[src/rtl/mem_arb_pkg.sv]
// Shared types and constants for the memory port arbiter.
package mem_arb_pkg;

    typedef enum logic [1:0] {
        IDLE = 2'd0,
        REQ  = 2'd1,
        RSP  = 2'd2
    } arb_state_e;

    typedef enum logic {
        OWN_I = 1'b0,
        OWN_D = 1'b1
    } owner_e;

    // Wide enough for any supported data width; sliced to DW/8 at the use site.
    localparam logic [127:0] BE_ALL = '1;

endpackage

[src/rtl/mem_port_arbiter_if.sv]
// Bundle of the fetch, load/store and memory-side handshakes around the arbiter.
// master: arbiter view. slave: requesters/memory view.
interface mem_port_arbiter_if #(
    parameter int unsigned AW = 32,
    parameter int unsigned DW = 32
);
    logic              i_req;
    logic [AW-1:0]     i_addr;
    logic              i_gnt;
    logic              i_rvalid;
    logic [DW-1:0]     i_rdata;

    logic              d_req;
    logic              d_we;
    logic [AW-1:0]     d_addr;
    logic [DW-1:0]     d_wdata;
    logic [DW/8-1:0]   d_be;
    logic              d_gnt;
    logic              d_rvalid;
    logic [DW-1:0]     d_rdata;

    logic              err;
    logic              busy;

    logic              m_req;
    logic              m_we;
    logic [AW-1:0]     m_addr;
    logic [DW-1:0]     m_wdata;
    logic [DW/8-1:0]   m_be;
    logic              m_gnt;
    logic              m_rvalid;
    logic [DW-1:0]     m_rdata;

    modport master (
        input  i_req, i_addr,
        output i_gnt, i_rvalid, i_rdata,
        input  d_req, d_we, d_addr, d_wdata, d_be,
        output d_gnt, d_rvalid, d_rdata,
        output err, busy,
        output m_req, m_we, m_addr, m_wdata, m_be,
        input  m_gnt, m_rvalid, m_rdata
    );

    modport slave (
        output i_req, i_addr,
        input  i_gnt, i_rvalid, i_rdata,
        output d_req, d_we, d_addr, d_wdata, d_be,
        input  d_gnt, d_rvalid, d_rdata,
        input  err, busy,
        input  m_req, m_we, m_addr, m_wdata, m_be,
        output m_gnt, m_rvalid, m_rdata
    );

endinterface

[src/rtl/mem_rsp_wdt.sv]
// Response watchdog: counts cycles while start is high, expire fires in the
// LIMIT-th counted cycle. Only instantiated when MEM_TIMEOUT_EN is defined.
module mem_rsp_wdt #(
    parameter int unsigned LIMIT = 255
) (
    input  logic clk,
    input  logic n_rst,
    input  logic clear,
    input  logic start,
    output logic expire
);
    localparam int unsigned CW = $clog2(LIMIT + 1);

    logic [CW-1:0] cnt_q;

    assign expire = start && (cnt_q == CW'(LIMIT - 1));

    // Cycle counter, restarted whenever a new response wait begins.
    always_ff @(posedge clk or negedge n_rst) begin
        if (!n_rst) begin
            cnt_q <= '0;
        end else if (clear) begin
            cnt_q <= '0;
        end else if (start && !expire) begin
            cnt_q <= cnt_q + 1'b1;
        end
    end

endmodule

[src/rtl/mem_port_arbiter.sv]
// Single-outstanding arbiter sharing one memory port between fetch (I) and
// load/store (D). D has priority, bounded by a streak counter so fetch cannot
// starve. Optional response watchdog enabled by the MEM_TIMEOUT_EN macro.
module mem_port_arbiter
    import mem_arb_pkg::*;
#(
    parameter int unsigned AW           = 32,
    parameter int unsigned DW           = 32,
    parameter int unsigned MAX_D_STREAK = 4,
    parameter int unsigned TIMEOUT_CYC  = 255
) (
    input  logic               clk,
    input  logic               n_rst,
    mem_port_arbiter_if.master bus
);
    localparam int unsigned BW = DW / 8;
    localparam int unsigned SW = $clog2(MAX_D_STREAK + 2);

    if (TIMEOUT_CYC == 0) begin : g_bad_timeout
        $error("TIMEOUT_CYC must be non-zero");
    end

    arb_state_e    state_q;
    owner_e        owner_q;
    logic [SW-1:0] streak_q;
    logic          m_req_q;
    logic          m_we_q;
    logic [AW-1:0] m_addr_q;
    logic [DW-1:0] m_wdata_q;
    logic [BW-1:0] m_be_q;
    logic          i_rvalid_q;
    logic          d_rvalid_q;
    logic [DW-1:0] i_rdata_q;
    logic [DW-1:0] d_rdata_q;
    logic          err_q;

    logic force_i;
    logic d_win;
    logic rsp_pending;
    logic wdt_expire;

    // Fetch is forced once D has won MAX_D_STREAK times in a row over a waiting fetch.
    assign force_i     = bus.i_req && (MAX_D_STREAK != 0) && (streak_q == SW'(MAX_D_STREAK));
    assign d_win       = bus.d_req && !force_i;
    // The response pulse is out this cycle; RSP just waits to return to IDLE.
    assign rsp_pending = i_rvalid_q || d_rvalid_q;

`ifdef MEM_TIMEOUT_EN
    mem_rsp_wdt #(
        .LIMIT (TIMEOUT_CYC)
    ) u_wdt (
        .clk    (clk),
        .n_rst  (n_rst),
        .clear  ((state_q == REQ) && bus.m_gnt),
        .start  ((state_q == RSP) && !rsp_pending),
        .expire (wdt_expire)
    );
`else
    assign wdt_expire = 1'b0;
`endif

    // Arbitration, payload capture, handshake FSM and registered responses.
    always_ff @(posedge clk or negedge n_rst) begin
        if (!n_rst) begin
            state_q    <= IDLE;
            owner_q    <= OWN_I;
            streak_q   <= '0;
            m_req_q    <= 1'b0;
            m_we_q     <= 1'b0;
            m_addr_q   <= '0;
            m_wdata_q  <= '0;
            m_be_q     <= '0;
            i_rvalid_q <= 1'b0;
            d_rvalid_q <= 1'b0;
            i_rdata_q  <= '0;
            d_rdata_q  <= '0;
            err_q      <= 1'b0;
        end else begin
            i_rvalid_q <= 1'b0;
            d_rvalid_q <= 1'b0;
            err_q      <= 1'b0;
            unique case (state_q)
                IDLE: begin
                    if (d_win) begin
                        owner_q   <= OWN_D;
                        m_req_q   <= 1'b1;
                        m_we_q    <= bus.d_we;
                        m_addr_q  <= bus.d_addr;
                        m_wdata_q <= bus.d_wdata;
                        m_be_q    <= bus.d_be;
                        state_q   <= REQ;
                        if (bus.i_req && (streak_q < SW'(MAX_D_STREAK))) begin
                            streak_q <= streak_q + 1'b1;
                        end
                    end else if (bus.i_req) begin
                        owner_q   <= OWN_I;
                        m_req_q   <= 1'b1;
                        m_we_q    <= 1'b0;
                        m_addr_q  <= bus.i_addr;
                        m_wdata_q <= '0;
                        m_be_q    <= BE_ALL[BW-1:0];
                        state_q   <= REQ;
                        streak_q  <= '0;
                    end
                end
                REQ: begin
                    if (bus.m_gnt) begin
                        m_req_q <= 1'b0;
                        state_q <= RSP;
                    end
                end
                RSP: begin
                    if (rsp_pending) begin
                        state_q <= IDLE;
                    end else if (bus.m_rvalid) begin
                        if (owner_q == OWN_I) begin
                            i_rvalid_q <= 1'b1;
                            i_rdata_q  <= bus.m_rdata;
                        end else begin
                            d_rvalid_q <= 1'b1;
                            d_rdata_q  <= m_we_q ? '0 : bus.m_rdata;
                        end
                    end else if (wdt_expire) begin
                        err_q <= 1'b1;
                        if (owner_q == OWN_I) begin
                            i_rvalid_q <= 1'b1;
                            i_rdata_q  <= '0;
                        end else begin
                            d_rvalid_q <= 1'b1;
                            d_rdata_q  <= '0;
                        end
                    end
                end
                default: state_q <= IDLE;
            endcase
        end
    end

    // Grants follow the memory accept in the same cycle.
    assign bus.i_gnt    = (state_q == REQ) && bus.m_gnt && (owner_q == OWN_I);
    assign bus.d_gnt    = (state_q == REQ) && bus.m_gnt && (owner_q == OWN_D);
    assign bus.i_rvalid = i_rvalid_q;
    assign bus.i_rdata  = i_rdata_q;
    assign bus.d_rvalid = d_rvalid_q;
    assign bus.d_rdata  = d_rdata_q;
    assign bus.err      = err_q;
    assign bus.busy     = (state_q != IDLE);
    assign bus.m_req    = m_req_q;
    assign bus.m_we     = m_we_q;
    assign bus.m_addr   = m_addr_q;
    assign bus.m_wdata  = m_wdata_q;
    assign bus.m_be     = m_be_q;

endmodule

[src/flat_wrapper.sv]
// flat-port wrapper written by rule: the top's interface ports become plain ports
module mem_port_arbiter_flat import mem_arb_pkg::*;
#(
    parameter int unsigned AW           = 32,
    parameter int unsigned DW           = 32,
    parameter int unsigned MAX_D_STREAK = 4,
    parameter int unsigned TIMEOUT_CYC  = 255
)
  (clk, n_rst, bus_i_req, bus_i_addr, bus_i_gnt, bus_i_rvalid, bus_i_rdata, bus_d_req, bus_d_we, bus_d_addr, bus_d_wdata, bus_d_be, bus_d_gnt, bus_d_rvalid, bus_d_rdata, bus_err, bus_busy, bus_m_req, bus_m_we, bus_m_addr, bus_m_wdata, bus_m_be, bus_m_gnt, bus_m_rvalid, bus_m_rdata);
  mem_port_arbiter_if #(.AW(AW), .DW(DW)) bus_i ();
  input  logic clk;
  input  logic n_rst;
  input wire logic [$bits(bus_i.i_req)-1:0] bus_i_req;
  input wire logic [$bits(bus_i.i_addr)-1:0] bus_i_addr;
  output wire logic [$bits(bus_i.i_gnt)-1:0] bus_i_gnt;
  output wire logic [$bits(bus_i.i_rvalid)-1:0] bus_i_rvalid;
  output wire logic [$bits(bus_i.i_rdata)-1:0] bus_i_rdata;
  input wire logic [$bits(bus_i.d_req)-1:0] bus_d_req;
  input wire logic [$bits(bus_i.d_we)-1:0] bus_d_we;
  input wire logic [$bits(bus_i.d_addr)-1:0] bus_d_addr;
  input wire logic [$bits(bus_i.d_wdata)-1:0] bus_d_wdata;
  input wire logic [$bits(bus_i.d_be)-1:0] bus_d_be;
  output wire logic [$bits(bus_i.d_gnt)-1:0] bus_d_gnt;
  output wire logic [$bits(bus_i.d_rvalid)-1:0] bus_d_rvalid;
  output wire logic [$bits(bus_i.d_rdata)-1:0] bus_d_rdata;
  output wire logic [$bits(bus_i.err)-1:0] bus_err;
  output wire logic [$bits(bus_i.busy)-1:0] bus_busy;
  output wire logic [$bits(bus_i.m_req)-1:0] bus_m_req;
  output wire logic [$bits(bus_i.m_we)-1:0] bus_m_we;
  output wire logic [$bits(bus_i.m_addr)-1:0] bus_m_addr;
  output wire logic [$bits(bus_i.m_wdata)-1:0] bus_m_wdata;
  output wire logic [$bits(bus_i.m_be)-1:0] bus_m_be;
  input wire logic [$bits(bus_i.m_gnt)-1:0] bus_m_gnt;
  input wire logic [$bits(bus_i.m_rvalid)-1:0] bus_m_rvalid;
  input wire logic [$bits(bus_i.m_rdata)-1:0] bus_m_rdata;
  assign bus_i.i_req = bus_i_req;
  assign bus_i.i_addr = bus_i_addr;
  assign bus_i_gnt = bus_i.i_gnt;
  assign bus_i_rvalid = bus_i.i_rvalid;
  assign bus_i_rdata = bus_i.i_rdata;
  assign bus_i.d_req = bus_d_req;
  assign bus_i.d_we = bus_d_we;
  assign bus_i.d_addr = bus_d_addr;
  assign bus_i.d_wdata = bus_d_wdata;
  assign bus_i.d_be = bus_d_be;
  assign bus_d_gnt = bus_i.d_gnt;
  assign bus_d_rvalid = bus_i.d_rvalid;
  assign bus_d_rdata = bus_i.d_rdata;
  assign bus_err = bus_i.err;
  assign bus_busy = bus_i.busy;
  assign bus_m_req = bus_i.m_req;
  assign bus_m_we = bus_i.m_we;
  assign bus_m_addr = bus_i.m_addr;
  assign bus_m_wdata = bus_i.m_wdata;
  assign bus_m_be = bus_i.m_be;
  assign bus_i.m_gnt = bus_m_gnt;
  assign bus_i.m_rvalid = bus_m_rvalid;
  assign bus_i.m_rdata = bus_m_rdata;
  mem_port_arbiter #(.AW(AW), .DW(DW), .MAX_D_STREAK(MAX_D_STREAK), .TIMEOUT_CYC(TIMEOUT_CYC)) u_core (.clk(clk), .n_rst(n_rst), .bus(bus_i));
endmodule
[config.mk]
export PLATFORM = asap7
export DESIGN_NAME = mem_port_arbiter_flat
export DESIGN_NICKNAME = d
export VERILOG_FILES = /design/src/rtl/mem_arb_pkg.sv /design/src/rtl/mem_port_arbiter_if.sv /design/src/rtl/mem_rsp_wdt.sv /design/src/rtl/mem_port_arbiter.sv /design/src/flat_wrapper.sv
export SDC_FILE = /design/constraint.sdc
export NUM_CORES = 1
export LEC_CHECK = 0
export BUFFER_PORTS_ARGS = -buffer_cell BUFx3_ASAP7_75t_R
export CELL_PAD_IN_SITES_DETAIL_PLACEMENT = 1
export CELL_PAD_IN_SITES_GLOBAL_PLACEMENT = 1
export CORE_ASPECT_RATIO = 0.6
export CORE_MARGIN = 1.2
export CORE_UTILIZATION = 39
export CORNER = TC
export DETAILED_ROUTE_END_ITERATION = 10
export GPL_ROUTABILITY_DRIVEN = 1
export PLACE_DENSITY_LB_ADDON = 0.12
export RECOVER_POWER = 100
export SLEW_MARGIN = 10
export SYNTH_ARGS = -nofsm -noshare
export SYNTH_HDL_FRONTEND = slang
export SYNTH_SLANG_ARGS = --single-unit
[constraint.sdc]
# times in ps, capacitances in fF
create_clock -name clk -period 280 [get_ports clk]
set_input_delay 14 -clock clk [delete_from_list [all_inputs] [get_ports clk]]
set_output_delay 14 -clock clk [all_outputs]
set_load 10 [all_outputs]
[asap7_excerpts/config.mk]
# From asap7/config.mk (excerpt)
# A value set with ?= is a default, which the design's own settings replace.
export DONT_USE_CELLS          = *x1p*_ASAP7* *xp*_ASAP7*
export DONT_USE_CELLS          += SDF* ICG*
export IO_PLACER_H             ?= M4
export IO_PLACER_V             ?= M5
export MIN_ROUTING_LAYER       ?= M2
export MIN_CLK_ROUTING_LAYER   ?= M4
export MAX_ROUTING_LAYER       ?= M7
[asap7_excerpts/tech.lef]
# From asap7/lef/asap7_tech_1x_201209.lef (excerpt)
LAYER M2
  TYPE ROUTING ;
  DIRECTION HORIZONTAL ;
  WIDTH 0.018 ;
  PITCH 0.045 0.036 ;
END M2
LAYER M3
  TYPE ROUTING ;
  DIRECTION VERTICAL ;
  PITCH 0.036 ;
  WIDTH 0.018 ;
END M3
LAYER M4
  TYPE ROUTING ;
  DIRECTION HORIZONTAL ;
  PITCH 0.048 ;
  WIDTH 0.024 ;
END M4
LAYER M5
  TYPE ROUTING ;
  DIRECTION VERTICAL ;
  PITCH 0.048 ;
  WIDTH 0.024 ;
END M5
LAYER M6
  TYPE ROUTING ;
  DIRECTION HORIZONTAL ;
  PITCH 0.064 ;
  WIDTH 0.032 ;
END M6
LAYER M7
  TYPE ROUTING ;
  DIRECTION VERTICAL ;
  PITCH 0.064 ;
  WIDTH 0.032 ;
  TYPE ROUTING ;
  DIRECTION VERTICAL ;
END M7
# From asap7/lef/asap7sc7p5t_28_R_1x_220121a.lef (excerpt)
SITE asap7sc7p5t
  CLASS CORE ;
  SIZE 0.054 BY 0.270 ;
END asap7sc7p5t
[asap7_excerpts/setRC.tcl]
# From asap7/setRC.tcl (excerpt)
# Resistance in kohm and capacitance in fF, per um of wire. Final timing uses extracted values instead.
set_layer_rc -layer M2 -resistance 4.62311E-02 -capacitance 1.84542E-01
set_layer_rc -layer M3 -resistance 3.63251E-02 -capacitance 1.53955E-01
set_layer_rc -layer M4 -resistance 2.03083E-02 -capacitance 1.89434E-01
set_layer_rc -layer M5 -resistance 1.93005E-02 -capacitance 1.71593E-01
set_layer_rc -layer M6 -resistance 1.18619E-02 -capacitance 1.76146E-01
set_layer_rc -layer M7 -resistance 1.25311E-02 -capacitance 1.47030E-01
set_wire_rc -signal -resistance 3.23151E-02 -capacitance 1.73323E-01
set_wire_rc -clock -resistance 5.13971E-02 -capacitance 1.44549E-01
[asap7_excerpts/cells.lib]
/* Excerpt of the cell library that the flow read, with its values unchanged. It holds, for a
   selection of cell families, the type with the most instances after synthesis of the first run.
   Some cells of the worst setup path after layout of the first run are included. Some of that
   path's arcs have their delay table, with only the index points near the path's slews and loads.
   Of an arc's conditions, only those that set its delay on the path are kept. Units and nominal
   conditions, the same in each file, are given once. Everything else is left out. */
/* asap7/lib/NLDM/asap7sc7p5t_AO_RVT_TT_nldm_211120.lib.gz */
library (asap7sc7p5t_AO_RVT_TT_nldm_211120) {
  delay_model : table_lookup;
  capacitive_load_unit (1,ff);
  leakage_power_unit : "1pW";
  time_unit : "1ps";
  voltage_unit : "1V";
  input_threshold_pct_fall : 50;
  input_threshold_pct_rise : 50;
  nom_temperature : 25;
  nom_voltage : 0.7;
  output_threshold_pct_fall : 50;
  output_threshold_pct_rise : 50;
  slew_lower_threshold_pct_fall : 10;
  slew_lower_threshold_pct_rise : 10;
  slew_upper_threshold_pct_fall : 90;
  slew_upper_threshold_pct_rise : 90;
  operating_conditions (PVT_0P7V_25C) {
    process : 1;
    temperature : 25;
    voltage : 0.7;
  }
  lu_table_template (delay_template_7x7_x1) {
    variable_1 : input_net_transition;
    variable_2 : total_output_net_capacitance;
  }
  cell (AO21x1_ASAP7_75t_R) {
    area : 0.08748;
    leakage_power () {
      value : 121.333;
    }
    pin (Y) {
      direction : output;
      function : "(A1 * A2) + (B)";
    }
    pin (A1) {
      direction : input;
      capacitance : 0.556025;
    }
    pin (A2) {
      direction : input;
      capacitance : 0.57002;
    }
    pin (B) {
      direction : input;
      capacitance : 0.570737;
    }
  }
  cell (AO21x2_ASAP7_75t_R) {
    area : 0.10206;
    pin (Y) {
      direction : output;
      function : "(A1 * A2) + (B)";
      timing () {
        related_pin : "B";
        timing_sense : positive_unate;
        timing_type : combinational;
        when : "(!A1 * A2)";
        cell_rise (delay_template_7x7_x1) {
          index_1 ("10, 20");
          index_2 ("1.44, 2.88, 5.76");
          values ( \
            "17.4474, 20.7418, 26.7015", \
            "20.6927, 23.9607, 29.9539" \
          );
        }
      }
    }
    pin (A1) {
      direction : input;
      capacitance : 0.556339;
    }
    pin (A2) {
      direction : input;
      capacitance : 0.5718;
    }
    pin (B) {
      direction : input;
      capacitance : 0.572446;
    }
  }
}
/* asap7/lib/NLDM/asap7sc7p5t_INVBUF_RVT_TT_nldm_220122.lib.gz */
library (asap7sc7p5t_INVBUF_RVT_TT_nldm_211120) {
  lu_table_template (delay_template_7x7_x1) {
    variable_1 : input_net_transition;
    variable_2 : total_output_net_capacitance;
  }
  cell (BUFx3_ASAP7_75t_R) {
    area : 0.08748;
    pin (Y) {
      direction : output;
      function : "A";
      timing () {
        related_pin : "A";
        timing_sense : positive_unate;
        timing_type : combinational;
        cell_rise (delay_template_7x7_x1) {
          index_1 ("40, 80");
          index_2 ("1.44, 2.88");
          values ( \
            "25.6271, 28.069", \
            "32.6833, 35.2581" \
          );
        }
      }
    }
    pin (A) {
      direction : input;
      capacitance : 0.62959;
    }
  }
  cell (INVx1_ASAP7_75t_R) {
    area : 0.04374;
    leakage_power () {
      value : 51.1588;
    }
    pin (Y) {
      direction : output;
      function : "!A";
    }
    pin (A) {
      direction : input;
      capacitance : 0.619928;
    }
  }
  cell (INVx6_ASAP7_75t_R) {
    area : 0.11664;
    pin (Y) {
      direction : output;
      function : "!A";
      timing () {
        related_pin : "A";
        timing_sense : negative_unate;
        timing_type : combinational;
        cell_rise (delay_template_7x7_x1) {
          index_1 ("20, 40, 80");
          index_2 ("11.52, 23.04");
          values ( \
            "17.1762, 24.9473", \
            "23.2415, 32.4555", \
            "31.4833, 44.2382" \
          );
        }
      }
    }
    pin (A) {
      direction : input;
      capacitance : 3.48244;
    }
  }
}
/* asap7/lib/NLDM/asap7sc7p5t_SEQ_RVT_TT_nldm_220123.lib */
library (asap7sc7p5t_SEQ_RVT_TT_nldm_220123) {
  lu_table_template (delay_template_7x7) {
    variable_1 : input_net_transition;
    variable_2 : total_output_net_capacitance;
  }
  cell (DFFASRHQNx1_ASAP7_75t_R) {
    area : 0.37908;
    leakage_power () {
      value : 288.555;
    }
    pin (QN) {
      direction : output;
      function : "IQN";
      timing () {
        related_pin : "CLK";
        timing_sense : non_unate;
        timing_type : rising_edge;
        cell_rise (delay_template_7x7) {
          index_1 ("10, 20, 40");
          index_2 ("2.88, 5.76");
          values ( \
            "66.7304, 80.8384", \
            "70.0939, 84.197", \
            "75.668, 89.7751" \
          );
        }
      }
    }
    pin (CLK) {
      direction : input;
      capacitance : 0.462899;
    }
    pin (D) {
      direction : input;
      capacitance : 0.561679;
    }
    pin (RESETN) {
      direction : input;
      capacitance : 0.73979;
    }
    pin (SETN) {
      direction : input;
      capacitance : 1.07945;
    }
    ff (IQN,IQNN) {
      clear : "!SETN";
      clocked_on : "CLK";
      next_state : "!D";
      preset : "!RESETN";
    }
  }
}
/* asap7/lib/NLDM/asap7sc7p5t_SIMPLE_RVT_TT_nldm_211120.lib.gz */
library (asap7sc7p5t_SIMPLE_RVT_TT_nldm_211120) {
  lu_table_template (delay_template_7x7_x1) {
    variable_1 : input_net_transition;
    variable_2 : total_output_net_capacitance;
  }
  cell (AND3x2_ASAP7_75t_R) {
    area : 0.10206;
    pin (Y) {
      direction : output;
      function : "(A * B * C)";
      timing () {
        related_pin : "C";
        timing_sense : positive_unate;
        timing_type : combinational;
        cell_rise (delay_template_7x7_x1) {
          index_1 ("10, 20, 40");
          index_2 ("1.44, 2.88");
          values ( \
            "29.4697, 33.7003", \
            "31.2282, 35.4503", \
            "34.4081, 38.6783" \
          );
        }
      }
    }
    pin (A) {
      direction : input;
      capacitance : 0.590458;
    }
    pin (B) {
      direction : input;
      capacitance : 0.550805;
    }
    pin (C) {
      direction : input;
      capacitance : 0.584114;
    }
  }
  cell (NAND2x2_ASAP7_75t_R) {
    area : 0.1458;
    pin (Y) {
      direction : output;
      function : "(!A) + (!B)";
      timing () {
        related_pin : "B";
        timing_sense : negative_unate;
        timing_type : combinational;
        cell_fall (delay_template_7x7_x1) {
          index_1 ("10, 20");
          index_2 ("5.76, 11.52");
          values ( \
            "14.6821, 22.9604", \
            "17.8812, 26.0806" \
          );
        }
      }
    }
    pin (A) {
      direction : input;
      capacitance : 1.92205;
    }
    pin (B) {
      direction : input;
      capacitance : 2.03952;
    }
  }
  cell (OR3x1_ASAP7_75t_R) {
    area : 0.08748;
    leakage_power () {
      value : 98.7865;
    }
    pin (Y) {
      direction : output;
      function : "(A) + (B) + (C)";
    }
    pin (A) {
      direction : input;
      capacitance : 0.591509;
    }
    pin (B) {
      direction : input;
      capacitance : 0.553062;
    }
    pin (C) {
      direction : input;
      capacitance : 0.553348;
    }
  }
}
Use of the excerpt's cells after synthesis of the first run
{ "synth_cell_usage": {"columns": ["lib_cell", "count", "area_um2"], "rows": [
  ["INVx1", 144, 6.299],
  ["DFFASRHQNx1", 142, 53.829],
  ["OR3x1", 67, 5.861],
  ["AO21x1", 39, 3.412],
  ["AO21x2", 29, 2.960],
  ["BUFx3", 8, 0.700],
  ["NAND2x2", 1, 0.146],
  ["AND3x2", 1, 0.102],
  ["types not in the excerpt (20)", 198, 20.179],
  ["total", 629, 93.487]
]} }

Worst setup path after layout of the first run, arc by arc
With extracted wires. A load is pins plus wire; the timer also models wire resistance, so a delay can differ from the table's value at that load.
{ "layout_launch": {"path_kind": "register to register", "launch_clock_arrival_ps": 84.5} }
{ "layout_path_arcs": {"columns": ["lib_cell", "pins", "edge_in_out", "wire_delay_in_ps", "in_slew_ps", "output_load_fF", "cell_delay_ps"], "rows": [
  ["DFFASRHQNx1", "CLK -> QN", "rise -> rise", 0.0, 14.8, 3.04, 69.0],
  ["BUFx3", "A -> Y", "rise -> rise", 0.2, 41.2, 2.18, 27.0],
  ["AND3x2", "B -> Y", "rise -> rise", 0.3, 12.0, 2.36, 32.2],
  ["AND3x2", "C -> Y", "rise -> rise", 0.2, 18.9, 2.11, 32.9],
  ["NAND2x2", "B -> Y", "rise -> fall", 0.2, 17.9, 8.32, 20.3],
  ["INVx6", "A -> Y", "fall -> rise", 1.1, 34.3, 14.91, 20.5],
  ["AND3x1", "C -> Y", "rise -> rise", 7.9, 41.3, 1.20, 31.6],
  ["AO21x2", "B -> Y", "rise -> rise", 0.1, 18.3, 1.32, 19.8]
]} }
{ "layout_path_end": {"arrival_ps": 348.0, "t_required_ps": 343.6, "slack_ps": -4.4} }

==> flow_summary.toml, run 1 <==
[flow_run]
cap_violations = 0

[synth]
synth_cells = 629
ys_seq_elements = 142
synth_most_common_cell = "INVx1"
yosysSeqAreaShare_pct = 57.6
synthArstFlopShare_pct = 100
yosys.area.top_type_share_pct = 57.6
synth_top_area_cell = "DFFASRHQNx1"
synth_area_um2 = 93.5
ys_top_cells_by_area = "DFFASRHQNx1, INVx1, OR3x1, AO32x1, OA211x2"
synthFlopType = "DFFASRHQNx1"
synth_common_cells = "INVx1, DFFASRHQNx1, OR3x1, AO21x1, AND3x1"
ys_types = 28
yosys_warnings = 1
synth_area_per_cell_um2 = 0.149

[routing]
dr_wl_m4_um = 559
drc_errors = 0
ant_nets = 0
drt_iter0_markers = 270
wl_m2_mm = 1.25
firstDrtPassIters = 4
wire_per_inst_um = 2.65
num_vias = 10400
wl_m3_mm = 2.00
routed_via_density = 6.82
totalWireLength_mm = 4.03

[timing]
timing.final.crit_share_pct = 102
fin_crit_ps = 284
relSlewSlack_pct = 35.6
clock.fmax_mhz = 3520
finalSetupTns_ps = -10.7
worst_pin_slew_ps = 206
worst_slack_ps = -4.36
hold_viol_final = 0
maxSlewViolCount = 0
setup_viol_count_final = 5
skew_ps = 6.12
rsz0062_at_grt = "yes"

[pwr]
leakagePower_nw = 121
power_mw = 4.50
ir_worst_vdd_uv = 14100
pwr_density_cell_nw_per_um2 = 28500

[critical_path]
crit_top_cell = "AND3x2"
crit_path_end_kind = "flop"
crit_slowest_cell = "DFFASRHQNx1"
path_max_fanout = 17
cp_top_family = "simple AND/OR/NAND/NOR gates"
cp.required_ps = 344
crit_buf_inv = 2
timing_worst_setup_path_type = "reg -> reg"
arrival_ps = 348
worstPathCellList = "BUFx3 -> AND3x2 -> AND3x2 -> NAND2x2 -> INVx6 -> AND3x1 -> AO21x2"
start_kind = "flop"
max_stage_delay_ps = 69

[placement]
io_buffers = 277
dpl.hpwl_mm = 1.98
place_area_um2 = 124
gp_congestion = 0.541

[clock_network]
cts_root_buf = "BUFx4"
cts.path.max_buffers = 2
h-tree-depth = 4
clkSlewWorstSetupHoldPaths_ps = 15
cts_buffers = 17
clock_latency_ps = 85
cts_tree = "built"
clkSinkCount = 142

[run_status]
status = "finished with violations"
violations = "negative setup slack"

[floorplanning]
die_y_um = 14.4
coreArea_um2 = 231
std_cell_rows = 43
pin_count = 279
start_util_pct = 40.4
die_area_um2 = 322
die_x_um = 22.4

[hold_path]
hold_class = "in -> reg"

[grt]
grt_max_degree = 52
grt-ovfl-total = 0
grt_pass1_wl_mm = 5.06
grt_usage_pct = 12.4
grt_pass1_vias = 8753

[cells_and_area]
final_cell_area_um2 = 158
antennaDiodeCount = 0
nets = 1566
final_util_pct = 68.2
drive_gt1_share_pct = 55.2
syn2layout_area_growth_pct = 68.7
report_power, final:
group | internal (mW) | leakage, nW | switching [mW]
sequential | 1.01 | 24.4 | 0.154
clock | 0.320 | 6.53 | 0.227
combinational | 0.984 | 90.4 | 1.80
total | 2.31 | 121 | 2.18
layout by cell type (no fill, tap or decap), drive strengths merged, types with 2 or more instances in the layout:
cell,Yosys,layout
BUF,46,708
INV,145,147
DFFASRHQN,142,142
TIEHI,1,142
AO21,68,68
OR3,67,67
AND3,36,36
AO32,34,34
OA211,33,33
NOR2,32,32
NAND2,5,5
AND2,4,4
OA22,4,4
OA21,3,3
AND4,3,3
OAI21,2,2
area by class of cell:
type | count | area (um2)
Fill cell | 1911 | 73.7
Timing Repair Buffer | 683 | 55.0
Sequential cell | 142 | 53.8
Multi-Input combinational cell | 294 | 29.0
Inverter | 145 | 6.44
Tie cell | 143 | 6.25
Clock buffer | 25 | 4.46
Tap cell | 86 | 2.51
Timing Repair inverter | 1 | 0.102
Clock inverter | 1 | 0.0875
registers in the layout, indices dropped and copies added, names as in the netlist:
register / cells
u_core.bus.m_addr: 32
u_core.bus.m_be: 4
u_core.bus.d_rdata: 32
u_core.owner_q: 1
u_core.bus.d_rvalid: 1
u_core.streak_q: 3
u_core.bus.i_rvalid: 1
u_core.bus.m_req: 1
u_core.state_q: 2
u_core.bus.m_we: 1
u_core.bus.i_rdata: 32
u_core.bus.m_wdata: 32
routing by layer:
metal  vias up  part of all wire [%]  global-route usage [%]
M1        3516                     -                       -
M2        5545                    31                    27.3
M3        1079                    50                    23.8
M4         222                    14                    5.69
M5           0                   5.5                    4.43
M6           0                     0                       0
M7           -                     0                       0
cells by family after synthesis:
logic type | after synthesis | synth area share, %
buffers and inverters | 191 | 11.4
DFF | 142 | 57.6
other | 2 | 0.0936
AOI/OAI and AO/OA | 147 | 17.0
and+or+nand+nor | 147 | 13.9
what timing repair did:
item	CTS	global route
gates resized for setup	3	21
setup endpoints to repair	3	58
gates cloned	0	1
pin swaps	1	1
hold endpoints to repair	178	65
setup buffers	3	3
hold buffers	227	157
worst reg2reg max path, stage delays in order (launching register included):
cell and delay (ps):
DFFASRHQNx1 69, BUFx3 27, AND3x2 32, AND3x2 33, NAND2x2 20, INVx6 22
AND3x1 39, AO21x2 20
metrics by stage:
| step | hold WS [ps] | instances | setup slack (ps) |
|---|---|---|---|
| after CTS | -30.3 | 1359 | 0.457 |
| after detailed placement | 37.9 | 1103 | 16.5 |
| after global routing | -1.03 | 1520 | -8.46 |
| after floorplan | -7.16 | 770 | 30.1 |
| final | 3.20 | 1520 | -4.36 |
| after global placement | 37.9 | 1103 | 22.6 |
final timing paths:
path | end | depth (start not counted) | slack (ps) | from
max | u_core.bus.d_rdata[17] | 7 | -4 | u_core.state_q[0]
min | u_core.bus.m_wdata[3] | 5 | 3 | bus_d_wdata[3]
max reg2reg | u_core.bus.d_rdata[17] | 7 | -4 | u_core.state_q[0]
min reg2reg | u_core.bus.m_req | 1 | 61 | u_core.bus.m_req
max in group asynchronous | u_core.bus.i_rdata[6] | 5 | 182 | n_rst
min in group asynchronous | u_core.streak_q[0] | 5 | 16 | n_rst
No activity file was read; power rests on OpenSTA's default activity.
==> run 2: changes to the inputs <==
--- a/config.mk
+++ b/config.mk
@@ -10,7 +10,7 @@
 export CELL_PAD_IN_SITES_GLOBAL_PLACEMENT = 1
 export CORE_ASPECT_RATIO = 0.6
 export CORE_MARGIN = 1.2
-export CORE_UTILIZATION = 39
+export CORE_UTILIZATION = 40
 export CORNER = TC
 export DETAILED_ROUTE_END_ITERATION = 10
 export GPL_ROUTABILITY_DRIVEN = 1
@@ -19,4 +19,6 @@
 export SLEW_MARGIN = 10
 export SYNTH_ARGS = -nofsm -noshare
 export SYNTH_HDL_FRONTEND = slang
+export SYNTH_HIERARCHICAL = 1
+export SYNTH_MINIMUM_KEEP_SIZE = 0
 export SYNTH_SLANG_ARGS = --single-unit
==> flow_summary.toml, run 2 <==
[critical_path]
timing_worst_setup_path_type = "reg -> reg"
cp_top_family = "simple AND/OR/NAND/NOR gates"
reg2reg_from = "u_core/state_q[0]"
worstPathCellList = "BUFx3 -> BUFx3 -> NAND2x1 -> OR4x2 -> BUFx12f -> AND2x2 -> AO21x2"
crit_buf_inv = 3
reg2reg_to = "u_core/bus.i_rdata[14]"
reg2reg_depth = 7
path_max_fanout = 32
crit_slowest_cell = "DFFASRHQNx1"
crit_path_end_kind = "flop"
start_kind = "flop"
max_stage_delay_ps = 66
crit_top_cell = "BUFx3"
arrival_ps = 366
cp.required_ps = 359
reg2reg_slack_ps = -8

[synth]
synth_area_um2 = 95.5
synth_top_area_cell = "DFFASRHQNx1"
synth_cells = 627
synth_comb_area_leader = "compound AO/OA/AOI/OAI gates"
ys_types = 27
yosys_warnings = 33
synthFlopType = "DFFASRHQNx1"
ys_top_cells_by_area = "DFFASRHQNx1, INVx1, AOI22x1, AO32x1, AOI21x1"
synthAdderAreaFrac_pct = 0
synth-compound-area-share_pct = 24.8
synthArstFlopShare_pct = 100
synth_area_per_cell_um2 = 0.152
synth_common_cells = "INVx1, DFFASRHQNx1, AO21x1, AOI22x1"
synth_xor_area_share_pct = 0
yosysSeqAreaShare_pct = 56.4
ys_seq_elements = 142
synth-simple-area-share_pct = 7.68
yosys.area.top_type_share_pct = 56.4
synth_most_common_cell = "INVx1"

[timing]
fin_crit_ps = 288
maxSlewViolCount = 0
relSlewSlack_pct = 33.0
setup_viol_count_final = 56
worst_pin_slew_ps = 214
clock.fmax_mhz = 3470
skew_ps = 5.42
timing.final.crit_share_pct = 103
hold_viol_final = 0
worst_slack_ps = -7.85

[run_status]
violations = "negative setup slack"
status = "finished with violations"

[floorplanning]
die_x_um = 22.3
die_area_um2 = 321
coreArea_um2 = 231
start_util_pct = 41.4
pin_count = 279
std_cell_rows = 43
die_y_um = 14.4

[routing]
wire_per_inst_um = 2.97
num_vias = 11400
drt_iter0_markers = 351
drc_errors = 0
totalWireLength_mm = 4.91
firstDrtPassIters = 4
ant_nets = 0
routed_via_density = 6.92

[flow_run]
cap_violations = 0

[placement]
dp.cells = 1110
dpl.hpwl_mm = 1.98
io_buffers = 277
place_area_um2 = 127
gp_congestion = 0.550

[clock_network]
clkSlewWorstSetupHoldPaths_ps = 17
clock_latency_ps = 86
cts_tree = "built"
cts_root_buf = "BUFx4"
cts.path.max_buffers = 2
clkSinkCount = 142
cts_buffers = 17
h-tree-depth = 4

[pwr]
pwr_density_cell_nw_per_um2 = 27500
ir_worst_vdd_uv = 10900
leakagePower_nw = 135
power_mw = 4.68

[cells_and_area]
n_fill_cell = 2010
drive_gt1_share_pct = 60.5
final_util_pct = 73.9
final_common_cell = "BUFx2"
antennaDiodeCount = 0
final_cell_area_um2 = 171
register_area_um2 = 53.8
nets = 1692
syn2layout_area_growth_pct = 78.6
fin_cells = 1651
multi_input_area_um2 = 31.3
final_cell_mix = "BUFx2, BUFx3, INVx1"

[hold_path]
hold_depth = 5
hold_class = "in -> reg"
min_from = "bus_d_wdata[8]"
whs_endpoint = "u_core/bus.m_wdata[8]"

[grt]
grt_max_degree = 44
grt_pass1_wl_mm = 5.04
grt_pass1_vias = 8596
grt-ovfl-total = 0
grt_usage_pct = 12.6
-- run 2: logic make-up (layout without fill, tap and decap cells) --
family          after synthesis  after routing
compound gates              209            209
buf+inv                     192            989
flops                       142            142
other cells                   2            143
simple gates                 82             82
-- run 2: tightest hold or removal path, stage by stage --
cell and delay, ps:
BUFx2 15, BUFx3 16, BUFx2 17, AO32x1 22, BUFx2 18
-- run 2: metrics by stage --
stage          TNS, ps  setup slack [ps]  hold slack (ps)
6_report          -199             -7.85             3.28
5_1_grt           -239             -9.11            -3.00
4_1_cts              0             0.969            -51.5
3_5_place_dp         0              20.9             35.7
3_3_place_gp         0              26.3             35.3
2_1_floorplan        0              41.5            -7.16
-- run 2: worst max path at each step --
| stage | from | endpoint | slack (ps) | cells after the start |
|---|---|---|---|---|
| finish | u_core/state_q[0] | u_core/bus.i_rdata[14] | -8 | 7 |
| global route | u_core/state_q[0] | bus_d_gnt | -9 | 5 |
| CTS | u_core/state_q[0] | bus_d_gnt | 1 | 5 |
| detailed placement | u_core/streak_q[1] | u_core/owner_q | 21 | 5 |
| global placement | u_core/streak_q[1] | u_core/owner_q | 26 | 5 |
| floorplan | u_core/state_q[0] | u_core/bus.m_addr[10] | 41 | 6 |
-- run 2: cell type report --
class | instances | area share, %
multi-input cells | 291 | 18.4
clock buffers | 29 | 3.11
inverters | 150 | 3.91
clock inverters | 2 | 0.0855
tie cells | 143 | 3.67
repair buffers | 808 | 37.8
flip-flops and latches | 142 | 31.6
well taps | 86 | 1.47
-- run 2: routing by layer --
| metal | up-vias | share of wire, % | track usage, % | wire length, um |
|---|---|---|---|---|
| M6 | 0 | 0 | 0.209 | 0 |
| M7 | - | 0 | 0 | 0 |
| M5 | 0 | 5.2 | 4.20 | 254 |
| M1 | 3734 | - | - | - |
| M2 | 6112 | 28 | 27.5 | 1380 |
| M3 | 1342 | 52 | 24.3 | 2570 |
| M4 | 240 | 14 | 5.65 | 705 |
-- run 2: power breakdown --
part / internal, mW / switching (mW) / total (mW)
logic: 1.01 / 1.86 / 2.87
registers: 1.00 / 0.181 / 1.18
clock network: 0.384 / 0.247 / 0.631
total: 2.40 / 2.28 / 4.68
-- run 2: timing repair --
item | CTS | global route
pin swaps | 0 | 2
resized for setup | 8 | 15
hold buffers | 231 | 276
setup endpoints to repair | 3 | 35
endpoints found under the hold margin | 184 | 124
setup buffers | 3 | 0
==> run 3: changes to the inputs <==
--- a/config.mk
+++ b/config.mk
@@ -14,6 +14,7 @@
 export CORNER = TC
 export DETAILED_ROUTE_END_ITERATION = 10
 export GPL_ROUTABILITY_DRIVEN = 1
+export MAX_ROUTING_LAYER = M5
 export PLACE_DENSITY_LB_ADDON = 0.12
 export RECOVER_POWER = 100
 export SLEW_MARGIN = 10
==> flow_summary.toml, run 3 (synthesis gave the netlist of run 2 again) <==
[routing]
ant_nets = 0
drc_errors = 0
routed_via_density = 6.87
totalWireLength_mm = 4.76
wire_per_inst_um = 2.89
firstDrtPassIters = 4
wl_m3_mm = 2.45
wl_m2_mm = 1.38
num_vias = 11300
dr_wl_m4_um = 656
drt_iter0_markers = 321

[timing]
setup_viol_count_final = 34
worst_slack_ps = -11.9
finalSetupTns_ps = -171
hold_viol_final = 0
fin_crit_ps = 292
worst_pin_slew_ps = 223
holdWs_ps = 1.80
relSlewSlack_pct = 30.3
clock.fmax_mhz = 3430
skew_ps = 7.73
maxSlewViolCount = 0
timing.final.crit_share_pct = 104

[grt]
grt_pass1_vias = 8729
grt_max_degree = 48
grt-ovfl-total = 0
grt_usage_pct = 15.9
grt_pass1_wl_mm = 4.95

[clock_network]
cts_root_buf = "BUFx4"
clkSlewWorstSetupHoldPaths_ps = 17
cts_tree = "built"
clkSinkCount = 142
cts.path.max_buffers = 2
h-tree-depth = 4
cts_buffers = 17
clock_latency_ps = 88

[placement]
gp_congestion = 0.568
dp.cells = 1108
place_area_um2 = 127
io_buffers = 277
post-place-ws_ps = 21.7
dpl.hpwl_mm = 1.96

[floorplanning]
start_util_pct = 41.4
die_y_um = 14.4
std_cell_rows = 43
die_area_um2 = 321
pin_count = 279
coreArea_um2 = 231
die_x_um = 22.3

[cells_and_area]
nets = 1686
fin_cells = 1646
register_area_um2 = 53.8
drive_gt1_share_pct = 60.3
syn2layout_area_growth_pct = 75.2
multi_input_area_um2 = 31.1
final_cell_area_um2 = 167
final_util_pct = 72.5
final_common_cell = "BUFx2"
final_cell_mix = "BUFx2, INVx1, BUFx3"
antennaDiodeCount = 0
n_fill_cell = 2066

[critical_path]
max_stage_delay_ps = 87
crit_buf_inv = 2
cp.required_ps = 341
start_kind = "flop"
crit_slowest_cell = "DFFASRHQNx1"
arrival_ps = 353
timing_worst_setup_path_type = "reg -> reg"
crit_path_end_kind = "flop"
cp_top_family = "flip-flops"
path_max_fanout = 35
reg2reg_slack_ps = -12
worstPathCellList = "AND2x4 -> OAI21x1 -> BUFx8 -> AOI21x1 -> BUFx2 -> AOI22x1"

[pwr]
power_mw = 4.54
pwr_density_cell_nw_per_um2 = 27100
leakagePower_nw = 127
ir_worst_vdd_uv = 10000

[flow_run]
cap_violations = 0

[run_status]
violations = "negative setup slack"
status = "finished with violations"

[hold_path]
hold_class = "in -> reg"
-- run 3: final timing paths --
check	start	endpoint	cells past startpoint
setup / recovery	u_core/state_q[1]	u_core/bus.m_addr[9]	6
hold / removal	bus_d_wdata[16]	u_core/bus.m_wdata[16]	5
setup reg to reg	u_core/state_q[1]	u_core/bus.m_addr[9]	6
hold reg to reg	u_core/bus.m_addr[17]	u_core/bus.m_addr[17]	1
max in group asynchronous	n_rst	u_core/bus.m_wdata[29]	5
min in group asynchronous	n_rst	u_core/bus.d_rdata[14]	5
-- run 3: layout make-up --
cell class,instances,area share (%)
well taps,86,1.50
inverters,150,3.96
clock buffers,24,2.80
flip-flops and latches,142,32.2
repair buffers,802,36.9
multi-input cells,291,18.6
tie cells,143,3.74
clock inverters,8,0.357
-- run 3: timing repair --
action                     CTS  global route
setup buffers                1             0
pin swaps                    0             0
hold buffers               230           275
gates resized for setup      0             9
hold endpoints to repair   188           209
setup endpoints to repair    2            13
cloned                       0             0
-- run 3: worst min-delay path, delay by kind of cell --
family / cells / cell delay, ps
buffers and inverters: 4 / 68
AO/OA/AOI/OAI: 1 / 22
-- run 3: per-layer routing --
metal	up-vias	GRT usage, %	share of wire, %
M1	3723	-	-
M2	6024	26.6	29
M3	1323	23.6	51
M4	243	5.68	14
M5	0	4.35	5.8
M6	0	-	0
M7	-	-	0
-- run 3: power breakdown --
| part | internal, mW | total, mW | switching (mW) |
|---|---|---|---|
| logic | 0.917 | 2.75 | 1.84 |
| registers | 1.00 | 1.18 | 0.179 |
| clock network | 0.352 | 0.609 | 0.257 |
| total | 2.27 | 4.54 | 2.27 |
